### src/rtl/rnd_rb_wlock_pkg.sv
// Shared definitions for the weighted round-robin frame-lock arbiter:
// state encoding and the modulo-N pointer increment.
package rnd_rb_wlock_pkg;

  typedef logic [0:0] state_t;

  localparam state_t ST_IDLE = 1'b0;
  localparam state_t ST_LOCK = 1'b1;

  // Increment an index modulo n; n-1 wraps to 0 so non-power-of-two
  // widths never produce an out-of-range pointer.
  function automatic int wrap_inc(input int idx, input int n);
    return (idx + 1 >= n) ? 0 : idx + 1;
  endfunction

endpackage

### src/rtl/rnd_rb_scal.sv
// Combinational rotating-priority arbiter. Searches rr_vec_in upward from
// rr_priority, wrapping at RR_WIDTH-1, and returns the first set bit as
// both a one-hot vector and a binary index.
module rnd_rb_scal #(
  parameter int RR_WIDTH    = 4,
  parameter int RR_WIDTH_L2 = $clog2(RR_WIDTH)
) (
  input  logic [RR_WIDTH-1:0]    rr_vec_in,
  input  logic [RR_WIDTH_L2-1:0] rr_priority,
  output logic [RR_WIDTH-1:0]    rr_vec_out,
  output logic [RR_WIDTH_L2-1:0] rr_bin_out
);

  logic found;
  int   idx;

  // Walk the requesters in priority order and latch onto the first one set
  always_comb begin
    rr_vec_out = '0;
    rr_bin_out = '0;
    found      = 1'b0;
    idx        = 0;
    for (int k = 0; k < RR_WIDTH; k++) begin
      idx = int'(rr_priority) + k;
      if (idx >= RR_WIDTH) idx = idx - RR_WIDTH;
      if (!found && rr_vec_in[idx]) begin
        found           = 1'b1;
        rr_vec_out[idx] = 1'b1;
        rr_bin_out      = RR_WIDTH_L2'(idx);
      end
    end
  end

endmodule

### src/rtl/rnd_rb_wlock.sv
// Weighted round-robin arbiter with frame lock. The grant is held until the
// winner's frame ends; a winner may keep the grant for up to its weight in
// frames, after which priority rotates past it. Handoff is bubble-free:
// the release cycle already re-arbitrates with the advanced pointer.
module rnd_rb_wlock
  import rnd_rb_wlock_pkg::*;
#(
  parameter int RR_WIDTH    = 4,
  parameter int RR_WIDTH_L2 = $clog2(RR_WIDTH),
  parameter int WEIGHT_W    = 4
) (
  input  logic                         clk,
  input  logic                         rstn,
  input  logic [RR_WIDTH-1:0]          rr_req,
  input  logic [RR_WIDTH-1:0]          rr_last,
  input  logic                         rr_ack,
  input  logic [RR_WIDTH*WEIGHT_W-1:0] rr_weight,
  output logic [RR_WIDTH-1:0]          rr_gnt_vec,
  output logic [RR_WIDTH_L2-1:0]       rr_gnt_bin,
  output logic                         rr_gnt_vld,
  output logic                         rr_err
);

  state_t                 state_reg, state_next;
  logic [RR_WIDTH_L2-1:0] ptr_reg, ptr_next, ptr_inc;
  logic [WEIGHT_W-1:0]    credit_reg, credit_next;
  logic [RR_WIDTH-1:0]    gnt_vec_reg, gnt_vec_next;
  logic [RR_WIDTH_L2-1:0] gnt_bin_reg, gnt_bin_next;
  logic                   err_reg, err_next;

  logic [RR_WIDTH-1:0]    arb_vec;
  logic [RR_WIDTH_L2-1:0] arb_bin;
  logic [WEIGHT_W-1:0]    arb_credit;
  logic [WEIGHT_W-1:0]    weight_arr [RR_WIDTH];

  logic locked, any_req, frame_end, abort, keep, rel_grant;

  // Split the packed weight bus into one field per requester
  for (genvar gi = 0; gi < RR_WIDTH; gi++) begin : g_weight
    assign weight_arr[gi] = rr_weight[gi*WEIGHT_W +: WEIGHT_W];
  end

  // Frame-end, abort and release detection plus pointer advance
  always_comb begin
    locked    = (state_reg == ST_LOCK);
    any_req   = |rr_req;
    frame_end = locked && rr_ack && rr_last[gnt_bin_reg];
    abort     = locked && !rr_req[gnt_bin_reg] && !frame_end;
    keep      = frame_end && (credit_reg > WEIGHT_W'(1)) && rr_req[gnt_bin_reg];
    rel_grant = (frame_end && !keep) || abort;
    ptr_inc   = RR_WIDTH_L2'(wrap_inc(int'(gnt_bin_reg), RR_WIDTH));
    ptr_next  = rel_grant ? ptr_inc : ptr_reg;
  end

  // Arbitration runs on the pointer the next cycle will hold, so a release
  // and the following grant happen in the same cycle
  rnd_rb_scal #(
    .RR_WIDTH   (RR_WIDTH),
    .RR_WIDTH_L2(RR_WIDTH_L2)
  ) u_scal (
    .rr_vec_in  (rr_req),
    .rr_priority(ptr_next),
    .rr_vec_out (arb_vec),
    .rr_bin_out (arb_bin)
  );

  // Winner's weight, with a programmed 0 treated as one frame
  always_comb begin
    arb_credit = weight_arr[arb_bin];
    if (arb_credit == '0) arb_credit = WEIGHT_W'(1);
  end

  // State register and rotation pointer
  always_ff @(posedge clk or negedge rstn) begin
    if (!rstn) begin
      state_reg <= ST_IDLE;
      ptr_reg   <= '0;
    end else begin
      state_reg <= state_next;
      ptr_reg   <= ptr_next;
    end
  end

  // Next-state: lock on any request, drop to idle when a release finds nobody
  always_comb begin
    state_next = state_reg;
    case (state_reg)
      ST_IDLE: if (any_req) state_next = ST_LOCK;
      ST_LOCK: if (rel_grant && !any_req) state_next = ST_IDLE;
      default: state_next = ST_IDLE;
    endcase
  end

  // Grant, credit and error updates: load a new winner, burn a credit, or hold
  always_comb begin
    gnt_vec_next = gnt_vec_reg;
    gnt_bin_next = gnt_bin_reg;
    credit_next  = credit_reg;
    err_next     = err_reg | abort;
    if (!locked || rel_grant) begin
      if (any_req) begin
        gnt_vec_next = arb_vec;
        gnt_bin_next = arb_bin;
        credit_next  = arb_credit;
      end else begin
        gnt_vec_next = '0;
        gnt_bin_next = '0;
        credit_next  = '0;
      end
    end else if (keep) begin
      credit_next = credit_reg - WEIGHT_W'(1);
    end
  end

  // Grant, credit and sticky error registers
  always_ff @(posedge clk or negedge rstn) begin
    if (!rstn) begin
      gnt_vec_reg <= '0;
      gnt_bin_reg <= '0;
      credit_reg  <= '0;
      err_reg     <= 1'b0;
    end else begin
      gnt_vec_reg <= gnt_vec_next;
      gnt_bin_reg <= gnt_bin_next;
      credit_reg  <= credit_next;
      err_reg     <= err_next;
    end
  end

  assign rr_gnt_vec = gnt_vec_reg;
  assign rr_gnt_bin = gnt_bin_reg;
  assign rr_gnt_vld = (state_reg == ST_LOCK);
  assign rr_err     = err_reg;

endmodule

### config.mk
export PLATFORM = ihp-sg13g2
export DESIGN_NAME = rnd_rb_wlock
export DESIGN_NICKNAME = d
export VERILOG_FILES = /design/src/rtl/rnd_rb_wlock_pkg.sv /design/src/rtl/rnd_rb_scal.sv /design/src/rtl/rnd_rb_wlock.sv
export SDC_FILE = /design/constraint.sdc
export NUM_CORES = 1
export LEC_CHECK = 0
export BUFFER_PORTS_ARGS = -buffer_cell sg13g2_buf_2
export CORE_UTILIZATION = 40
export CTS_CLUSTER_SIZE = 4
export DETAILED_ROUTE_END_ITERATION = 16
export SLEW_MARGIN = 10
export SYNTH_ARGS = -nofsm -noshare
export SYNTH_HDL_FRONTEND = slang
export SYNTH_SLANG_ARGS = --single-unit
### constraint.sdc
create_clock -name clk -period 2.6 [get_ports clk]
set_input_delay 0.13 -clock clk [delete_from_list [all_inputs] [get_ports clk]]
set_output_delay 0.13 -clock clk [all_outputs]
set_load 0.05 [all_outputs]
==> results of run 1 <==
area by class of cell:
cell class | count | area share, %
inverters | 8 | 1.67
multi-input cells | 138 | 55.8
flip-flops and latches | 14 | 26.3
repair buffers | 44 | 14.6
clock buffers | 3 | 1.67
metal layers:
layer	GRT usage (%)	share of wire, %	wire (um)
Metal3	9.42	41	2150
Metal4	0.0393	3.3	173
Metal5	0	0	0
Metal2	16.1	56	2940
placed cells by master, fill, tap and decap left out:
| cell | n |
|---|---|
| sg13g2_mux4_1 | 5 |
| sg13g2_nand3b_1 | 1 |
| sg13g2_mux2_1 | 3 |
| sg13g2_a22oi_1 | 10 |
| sg13g2_or3_1 | 1 |
| sg13g2_nor2_2 | 2 |
| sg13g2_nor2_1 | 17 |
| sg13g2_or4_1 | 2 |
| sg13g2_nand2b_1 | 2 |
| sg13g2_buf_1 | 10 |
| sg13g2_a21o_1 | 6 |
| sg13g2_nand3_1 | 1 |
| sg13g2_buf_4 | 3 |
| sg13g2_buf_2 | 34 |
| sg13g2_o21ai_1 | 24 |
| sg13g2_nand2_1 | 24 |
| sg13g2_a21oi_2 | 1 |
| sg13g2_a221oi_1 | 6 |
| sg13g2_nor2b_1 | 4 |
| sg13g2_inv_1 | 8 |
| sg13g2_dfrbpq_1 | 14 |
| sg13g2_a21oi_1 | 10 |
| sg13g2_and2_1 | 3 |
| sg13g2_nor3_1 | 8 |
| sg13g2_nand4_1 | 4 |
| sg13g2_or2_1 | 4 |
where the power goes:
group	internal, W	total [W]	switching, W
logic	0.000320	0.000762	0.000443
clock network	0.0000426	0.0000853	0.0000426
registers	0.000420	0.000482	0.0000620
total	0.000783	0.00133	0.000547
through the flow:
step                      total power, W  utilization (%)  cells  cell area (um^2)
final                            0.00133             48.2    207              2610
after global routing             0.00144             48.2    207              2610
after CTS                        0.00133             48.2    207              2610
after detailed placement         0.00124             47.4    204              2570
after global placement           0.00123             47.4    204              2570
after floorplan                  0.00109                -    169              2300
worst max-delay path by stage:
stage                        startpoint             to  cells after the start  slack, ns
after floorplan           rr_gnt_bin[1]  credit_reg[0]                     13       0.39
after global placement    rr_gnt_bin[1]  credit_reg[0]                     10       0.53
after detailed placement  rr_gnt_bin[1]  credit_reg[0]                     10       0.41
after CTS                 rr_gnt_bin[1]  credit_reg[0]                     10       0.39
after global routing      rr_gnt_bin[1]  credit_reg[0]                     10       0.15
final                     rr_gnt_bin[1]  credit_reg[0]                     10       0.38
worst max-delay path, cell delays in order, from the launching register on:
cell	delay, ns
sg13g2_dfrbpq_1	0.25
sg13g2_mux2_1	0.17
sg13g2_nand4_1	0.24
sg13g2_a21o_1	0.25
sg13g2_a221oi_1	0.21
sg13g2_o21ai_1	0.11
sg13g2_a221oi_1	0.20
sg13g2_buf_1	0.23
sg13g2_mux4_1	0.27
sg13g2_nor2_1	0.06
sg13g2_a221oi_1	0.08
kinds of logic after synthesis:
kind of cell    Yosys count
compound gates           57
buf+inv                  17
flops                    14
mux                       8
simple gates             73
==> run_summary.xml, run 1 <==
<?xml version="1.0" encoding="UTF-8"?>
<metrics>
  <group name="route">
    <metric name="drt-pass1-iter-count" unit="">4</metric>
    <metric name="antenna_left" unit="">0</metric>
    <metric name="num_vias" unit="">1387</metric>
    <metric name="wire_length_per_cell" unit="um">25.5</metric>
    <metric name="detail_route.wirelength" unit="um">5270</metric>
    <metric name="drt_iter0_drc" unit="">106</metric>
    <metric name="detail_route.drc_violations" unit="">0</metric>
    <metric name="drt-vias-per-instance" unit="">6.70</metric>
  </group>
  <group name="clock_tree">
    <metric name="post_cts.repair.setup_buffers" unit="">0</metric>
    <metric name="cts_hold_repair.buffers" unit="">0</metric>
    <metric name="clock_sinks" unit="">14</metric>
    <metric name="htreeDepth" unit="">1</metric>
    <metric name="cts_buffers" unit="">3</metric>
    <metric name="clk_transition_reported_paths" unit="ns">0.05</metric>
    <metric name="clk-insertion-delay-late" unit="ns">0.18</metric>
    <metric name="cts_buffer_depth" unit="">2</metric>
    <metric name="post_cts_resize_count" unit="">0</metric>
    <metric name="cts.root.buffer_cell" unit="">sg13g2_buf_4</metric>
    <metric name="cts_tree" unit="">done</metric>
  </group>
  <group name="placed_design">
    <metric name="place_worst_setup_slack" unit="ns">0.406</metric>
    <metric name="port_buffers" unit="">34</metric>
    <metric name="final_wtd_congestion" unit="">0.473</metric>
    <metric name="post-dp-hpwl" unit="um">4400</metric>
  </group>
  <group name="yosys">
    <metric name="mux_share_of_post_synthesis_cell_area" unit="%">10.6</metric>
    <metric name="yosys.area_share.xor_xnor" unit="%">0</metric>
    <metric name="synth_top_cells_by_area" unit="">sg13g2_dfrbpq_1, sg13g2_o21ai_1, sg13g2_mux4_1</metric>
    <metric name="post_synthesis_register_bit_count" unit="">14</metric>
    <metric name="most_frequent_cells_after_synthesis" unit="">sg13g2_nand2_1, sg13g2_o21ai_1, sg13g2_nor2_1</metric>
    <metric name="synth-main-ff-cell" unit="">sg13g2_dfrbpq_1</metric>
    <metric name="post_syn_nets" unit="">196</metric>
    <metric name="syn-instance-count" unit="">169</metric>
    <metric name="synth.yosys.seq_area_share" unit="%">29.8</metric>
    <metric name="ys.warnings.count" unit="">1</metric>
    <metric name="complex_gate_fraction_of_the_synthesized_area" unit="%">25.8</metric>
    <metric name="postSynthAreaPerCell" unit="um^2">13.6</metric>
    <metric name="simple_gate_fraction_of_synth_area" unit="%">26.8</metric>
    <metric name="netlist-cell-type-count" unit="">27</metric>
    <metric name="synth_area_leader_cell" unit="">sg13g2_dfrbpq_1</metric>
    <metric name="syn_area" unit="um^2">2300</metric>
    <metric name="synth_comb_area_leader" unit="">simple AND/OR/NAND/NOR gates</metric>
    <metric name="netlist.area_leader.share" unit="%">29.8</metric>
  </group>
  <group name="layout">
    <metric name="multiInputGateArea" unit="um^2">1460</metric>
    <metric name="sequential_cell_area" unit="um^2">686</metric>
    <metric name="insertedDiodeCount" unit="">0</metric>
    <metric name="final_nets" unit="">236</metric>
    <metric name="final_layout_size_suffix_gt1_share" unit="%">19.3</metric>
    <metric name="area.growth.synth_to_final" unit="%">13.4</metric>
    <metric name="fillers" unit="">351</metric>
  </group>
  <group name="global_route">
    <metric name="first_global_vias" unit="">1380</metric>
    <metric name="grt_start_max_net_pins" unit="">9</metric>
    <metric name="antenna_found_initial" unit="">0</metric>
    <metric name="grt_overflow" unit="">0</metric>
    <metric name="grt_first_pass_wirelength" unit="um">8590</metric>
    <metric name="grt_usage" unit="%">6.17</metric>
  </group>
  <group name="floorplanning">
    <metric name="die_w" unit="um">111</metric>
    <metric name="die_h" unit="um">111</metric>
    <metric name="coreArea" unit="um^2">5410</metric>
    <metric name="number_of_cell_rows" unit="">19</metric>
    <metric name="initial_utilization" unit="%">42.5</metric>
    <metric name="die_area" unit="um^2">12300</metric>
    <metric name="num_io_pins" unit="">35</metric>
    <metric name="num_tap_cells" unit="">0</metric>
  </group>
  <group name="sta">
    <metric name="setup_slack" unit="ns">0.382</metric>
    <metric name="whs" unit="ns">0.186</metric>
    <metric name="timing.clock.skew" unit="ns">0.00574</metric>
    <metric name="max_fanout_violation_count" unit="">0</metric>
    <metric name="final.setup.tns" unit="ns">0</metric>
    <metric name="pins_over_their_slew_limit" unit="">0</metric>
    <metric name="worst_pin_slew" unit="ns">0.285</metric>
    <metric name="post-route-period-util" unit="%">85.3</metric>
    <metric name="period_minus_slack" unit="ns">2.22</metric>
    <metric name="hold_viol_final" unit="">0</metric>
    <metric name="fmax" unit="MHz">451</metric>
    <metric name="setup_viol" unit="">0</metric>
    <metric name="timing.slew.headroom" unit="%">88.7</metric>
    <metric name="unrepaired_setup_endpoints_after_global_routing" unit="">no</metric>
  </group>
  <group name="worst_hold_path">
    <metric name="min-delay-path-class" unit="">in2async</metric>
  </group>
  <group name="worst_setup_path">
    <metric name="worstReg2RegStart" unit="">rr_gnt_bin[1]</metric>
    <metric name="crit_fanout" unit="">7</metric>
    <metric name="timing.setup.critical_path_class" unit="">reg2reg</metric>
    <metric name="crit_arrival" unit="ns">2.26</metric>
    <metric name="regToRegEndpoint" unit="">credit_reg[0]</metric>
    <metric name="endpoint_kind" unit="">flip-flop</metric>
    <metric name="start_kind" unit="">flip-flop</metric>
    <metric name="reg2reg_depth" unit="">10</metric>
    <metric name="critPathRequiredTime" unit="ns">2.64</metric>
    <metric name="regToRegSetupSlack" unit="ns">0.38</metric>
  </group>
  <group name="power">
    <metric name="power.ir.vdd_worst" unit="mV">6.55</metric>
    <metric name="power.density_cell_area" unit="nW/um^2">509</metric>
    <metric name="leakage" unit="nW">182</metric>
  </group>
  <group name="job">
    <metric name="max_cap_viol_count" unit="">0</metric>
  </group>
  <group name="run_status">
    <metric name="status" unit="">finished clean</metric>
  </group>
</metrics>
(Power assumes the default switching activity.)
==> inputs of run 2 (changes only) <==
--- a/config.mk
+++ b/config.mk
@@ -6,9 +6,10 @@
 export NUM_CORES = 1
 export LEC_CHECK = 0
 export BUFFER_PORTS_ARGS = -buffer_cell sg13g2_buf_2
-export CORE_UTILIZATION = 40
+export CORE_UTILIZATION = 48
 export CTS_CLUSTER_SIZE = 4
 export DETAILED_ROUTE_END_ITERATION = 16
+export PLACE_DENSITY = 0.72
 export SLEW_MARGIN = 10
 export SYNTH_ARGS = -nofsm -noshare
 export SYNTH_HDL_FRONTEND = slang
==> run 2 against run 1 <==
  * Clock-buffer cell count stayed put
  * Register-to-register slack about the same
  * Die area fell by 12%
  * First-iteration DRC count is 5.7% higher
  * Utilization rose by 11 points
  * Sequential share of layout area up 0.17 points
  * Critical endpoint unchanged
  * Largest cell class unchanged
  * Highest routed layer is now Metal5
==> run_summary.xml, run 2 (synthesized netlist as in run 1, its figures left out) <==
<?xml version="1.0" encoding="UTF-8"?>
<metrics>
  <group name="run_status">
    <metric name="status" unit="">finished clean</metric>
  </group>
  <group name="worst_setup_path">
    <metric name="crit_fanout" unit="">8</metric>
    <metric name="critPathRequiredTime" unit="ns">2.64</metric>
    <metric name="reg2reg_depth" unit="">11</metric>
    <metric name="timing.setup.critical_path_class" unit="">reg2reg</metric>
    <metric name="worstSetupPathDepth" unit="">11</metric>
    <metric name="crit_arrival" unit="ns">2.25</metric>
    <metric name="critical-path-max-stage-delay" unit="ns">0.26</metric>
    <metric name="worst_path_dominant_cell_family" unit="">compound AO/OA/AOI/OAI gates</metric>
    <metric name="path_cells" unit="">buf_1, mux4_1, nand2b_1, nor3_1, a221oi_1, buf_1, o21ai_1, a21o_1, mux4_1, or3_1, a221oi_1</metric>
    <metric name="critical_path.slowest_cell" unit="">sg13g2_dfrbpq_1</metric>
    <metric name="path_buf_inv" unit="">2</metric>
    <metric name="endpoint_kind" unit="">flip-flop</metric>
    <metric name="start_kind" unit="">flip-flop</metric>
  </group>
  <group name="floorplanning">
    <metric name="die_area" unit="um^2">10900</metric>
    <metric name="number_of_cell_rows" unit="">17</metric>
    <metric name="die_w" unit="um">104</metric>
    <metric name="coreArea" unit="um^2">4410</metric>
    <metric name="num_io_pins" unit="">35</metric>
    <metric name="num_tap_cells" unit="">0</metric>
    <metric name="die_h" unit="um">104</metric>
    <metric name="initial_utilization" unit="%">52.2</metric>
  </group>
  <group name="sta">
    <metric name="period_minus_slack" unit="ns">2.20</metric>
    <metric name="max_fanout_violation_count" unit="">0</metric>
    <metric name="hold_viol_final" unit="">0</metric>
    <metric name="pins_over_their_slew_limit" unit="">0</metric>
    <metric name="setup_slack" unit="ns">0.396</metric>
    <metric name="worst_pin_slew" unit="ns">0.311</metric>
    <metric name="unrepaired_setup_endpoints_after_global_routing" unit="">no</metric>
    <metric name="fmax" unit="MHz">454</metric>
    <metric name="post-route-period-util" unit="%">84.8</metric>
    <metric name="timing.slew.headroom" unit="%">87.6</metric>
    <metric name="timing.clock.skew" unit="ns">0.00417</metric>
    <metric name="setup_viol" unit="">0</metric>
    <metric name="final.setup.tns" unit="ns">0</metric>
  </group>
  <group name="clock_tree">
    <metric name="htreeDepth" unit="">1</metric>
    <metric name="cts_tree" unit="">done</metric>
    <metric name="post_cts_resize_count" unit="">0</metric>
    <metric name="clk_transition_reported_paths" unit="ns">0.07</metric>
    <metric name="cts_hold_repair.buffers" unit="">0</metric>
    <metric name="cts.root.buffer_cell" unit="">sg13g2_buf_2</metric>
    <metric name="cts_buffers" unit="">3</metric>
    <metric name="post_cts.repair.setup_buffers" unit="">0</metric>
    <metric name="clock_sinks" unit="">14</metric>
    <metric name="cts_buffer_depth" unit="">2</metric>
    <metric name="clk-insertion-delay-late" unit="ns">0.18</metric>
  </group>
  <group name="job">
    <metric name="max_cap_viol_count" unit="">0</metric>
  </group>
  <group name="layout">
    <metric name="insertedDiodeCount" unit="">0</metric>
    <metric name="final_cell_count_no_fill" unit="">207</metric>
    <metric name="final_layout_size_suffix_gt1_share" unit="%">19.3</metric>
    <metric name="mostFrequentLayoutCell" unit="">sg13g2_buf_2</metric>
    <metric name="final_nets" unit="">236</metric>
    <metric name="area.growth.synth_to_final" unit="%">12.7</metric>
    <metric name="final_cell_mix" unit="">sg13g2_buf_2, sg13g2_nand2_1, sg13g2_o21ai_1, sg13g2_nor2_1, sg13g2_dfrbpq_1</metric>
    <metric name="finalCoreUtilization" unit="%">58.8</metric>
  </group>
  <group name="worst_hold_path">
    <metric name="min-delay-path-class" unit="">in2async</metric>
  </group>
  <group name="power">
    <metric name="design_power_total" unit="W">0.00131</metric>
    <metric name="power.density_cell_area" unit="nW/um^2">506</metric>
    <metric name="power.ir.vdd_worst" unit="mV">5.28</metric>
    <metric name="leakage" unit="nW">127</metric>
  </group>
  <group name="placed_design">
    <metric name="port_buffers" unit="">34</metric>
    <metric name="place_worst_setup_slack" unit="ns">0.460</metric>
    <metric name="final_wtd_congestion" unit="">0.467</metric>
    <metric name="post-dp-hpwl" unit="um">4560</metric>
    <metric name="placed_cells" unit="">204</metric>
  </group>
  <group name="route">
    <metric name="drt-vias-per-instance" unit="">6.93</metric>
    <metric name="routed.top_layer" unit="">Metal5</metric>
    <metric name="antenna_left" unit="">0</metric>
    <metric name="detail_route.wirelength" unit="um">5530</metric>
    <metric name="drt_iter0_drc" unit="">112</metric>
    <metric name="drt-pass1-iter-count" unit="">4</metric>
    <metric name="wire_length_per_cell" unit="um">26.7</metric>
    <metric name="routedLengthmetal2" unit="um">3000</metric>
    <metric name="num_vias" unit="">1435</metric>
    <metric name="detail_route.drc_violations" unit="">0</metric>
    <metric name="metal4RoutedLength" unit="um">238</metric>
    <metric name="metal3RoutedLength" unit="um">2280</metric>
  </group>
  <group name="global_route">
    <metric name="antenna_found_initial" unit="">0</metric>
    <metric name="grt_overflow" unit="">0</metric>
    <metric name="grt_first_pass_wirelength" unit="um">8760</metric>
    <metric name="first_global_vias" unit="">1399</metric>
    <metric name="grt_start_max_net_pins" unit="">9</metric>
    <metric name="grt_usage" unit="%">7.12</metric>
  </group>
</metrics>
[run 2: path summary, 6_finish.rpt]
check	startpoint	to	slack, ns
max	rr_gnt_bin[1]	credit_reg[0]	0.40
min	rstn	rr_gnt_vec[3]	0.19
max reg2reg	rr_gnt_bin[1]	credit_reg[0]	0.40
min reg2reg	rr_gnt_vec[1]	rr_gnt_vec[1]	0.30
max in group asynchronous	rstn	rr_err	2.12
min in group clk	rr_req[1]	rr_gnt_vec[1]	0.25
[run 2: per-layer routing]
metal	track usage (%)	vias up
Metal5	0	-
Metal4	0	4
Metal3	10.6	65
Metal2	19.0	659
Metal1	-	707
[run 2: where the power goes]
| group | internal (W) | switching, W |
|---|---|---|
| Sequential | 0.000418 | 0.0000576 |
| Clock | 0.0000232 | 0.0000409 |
| Combinational | 0.000320 | 0.000452 |
[run 2: worst reg2reg max path, stage delays in order (launching register included)]
cell and delay (ns):
sg13g2_dfrbpq_1 0.26, sg13g2_buf_1 0.19, sg13g2_mux4_1 0.22, sg13g2_nand2b_1 0.19, sg13g2_nor3_1 0.15, sg13g2_a221oi_1 0.08
sg13g2_buf_1 0.15, sg13g2_o21ai_1 0.15, sg13g2_a21o_1 0.24, sg13g2_mux4_1 0.18, sg13g2_or3_1 0.16, sg13g2_a221oi_1 0.11
[run 2: area by class of cell]
| type | instances | area, um^2 |
|---|---|---|
| timing repair buffer | 44 | 381 |
| clock buffer | 3 | 27.2 |
| fill | 245 | 1820 |
| sequential | 14 | 686 |
| inverter | 8 | 43.5 |
| multi-input combinational | 138 | 1460 |
[run 2: metrics by stage]
step           hold WS, ns  instance area [um^2]
2_1_floorplan        0.227                  2300
3_3_place_gp         0.276                  2570
3_5_place_dp         0.286                  2570
4_1_cts              0.189                  2590
5_1_grt              0.184                  2590
6_report             0.189                  2590
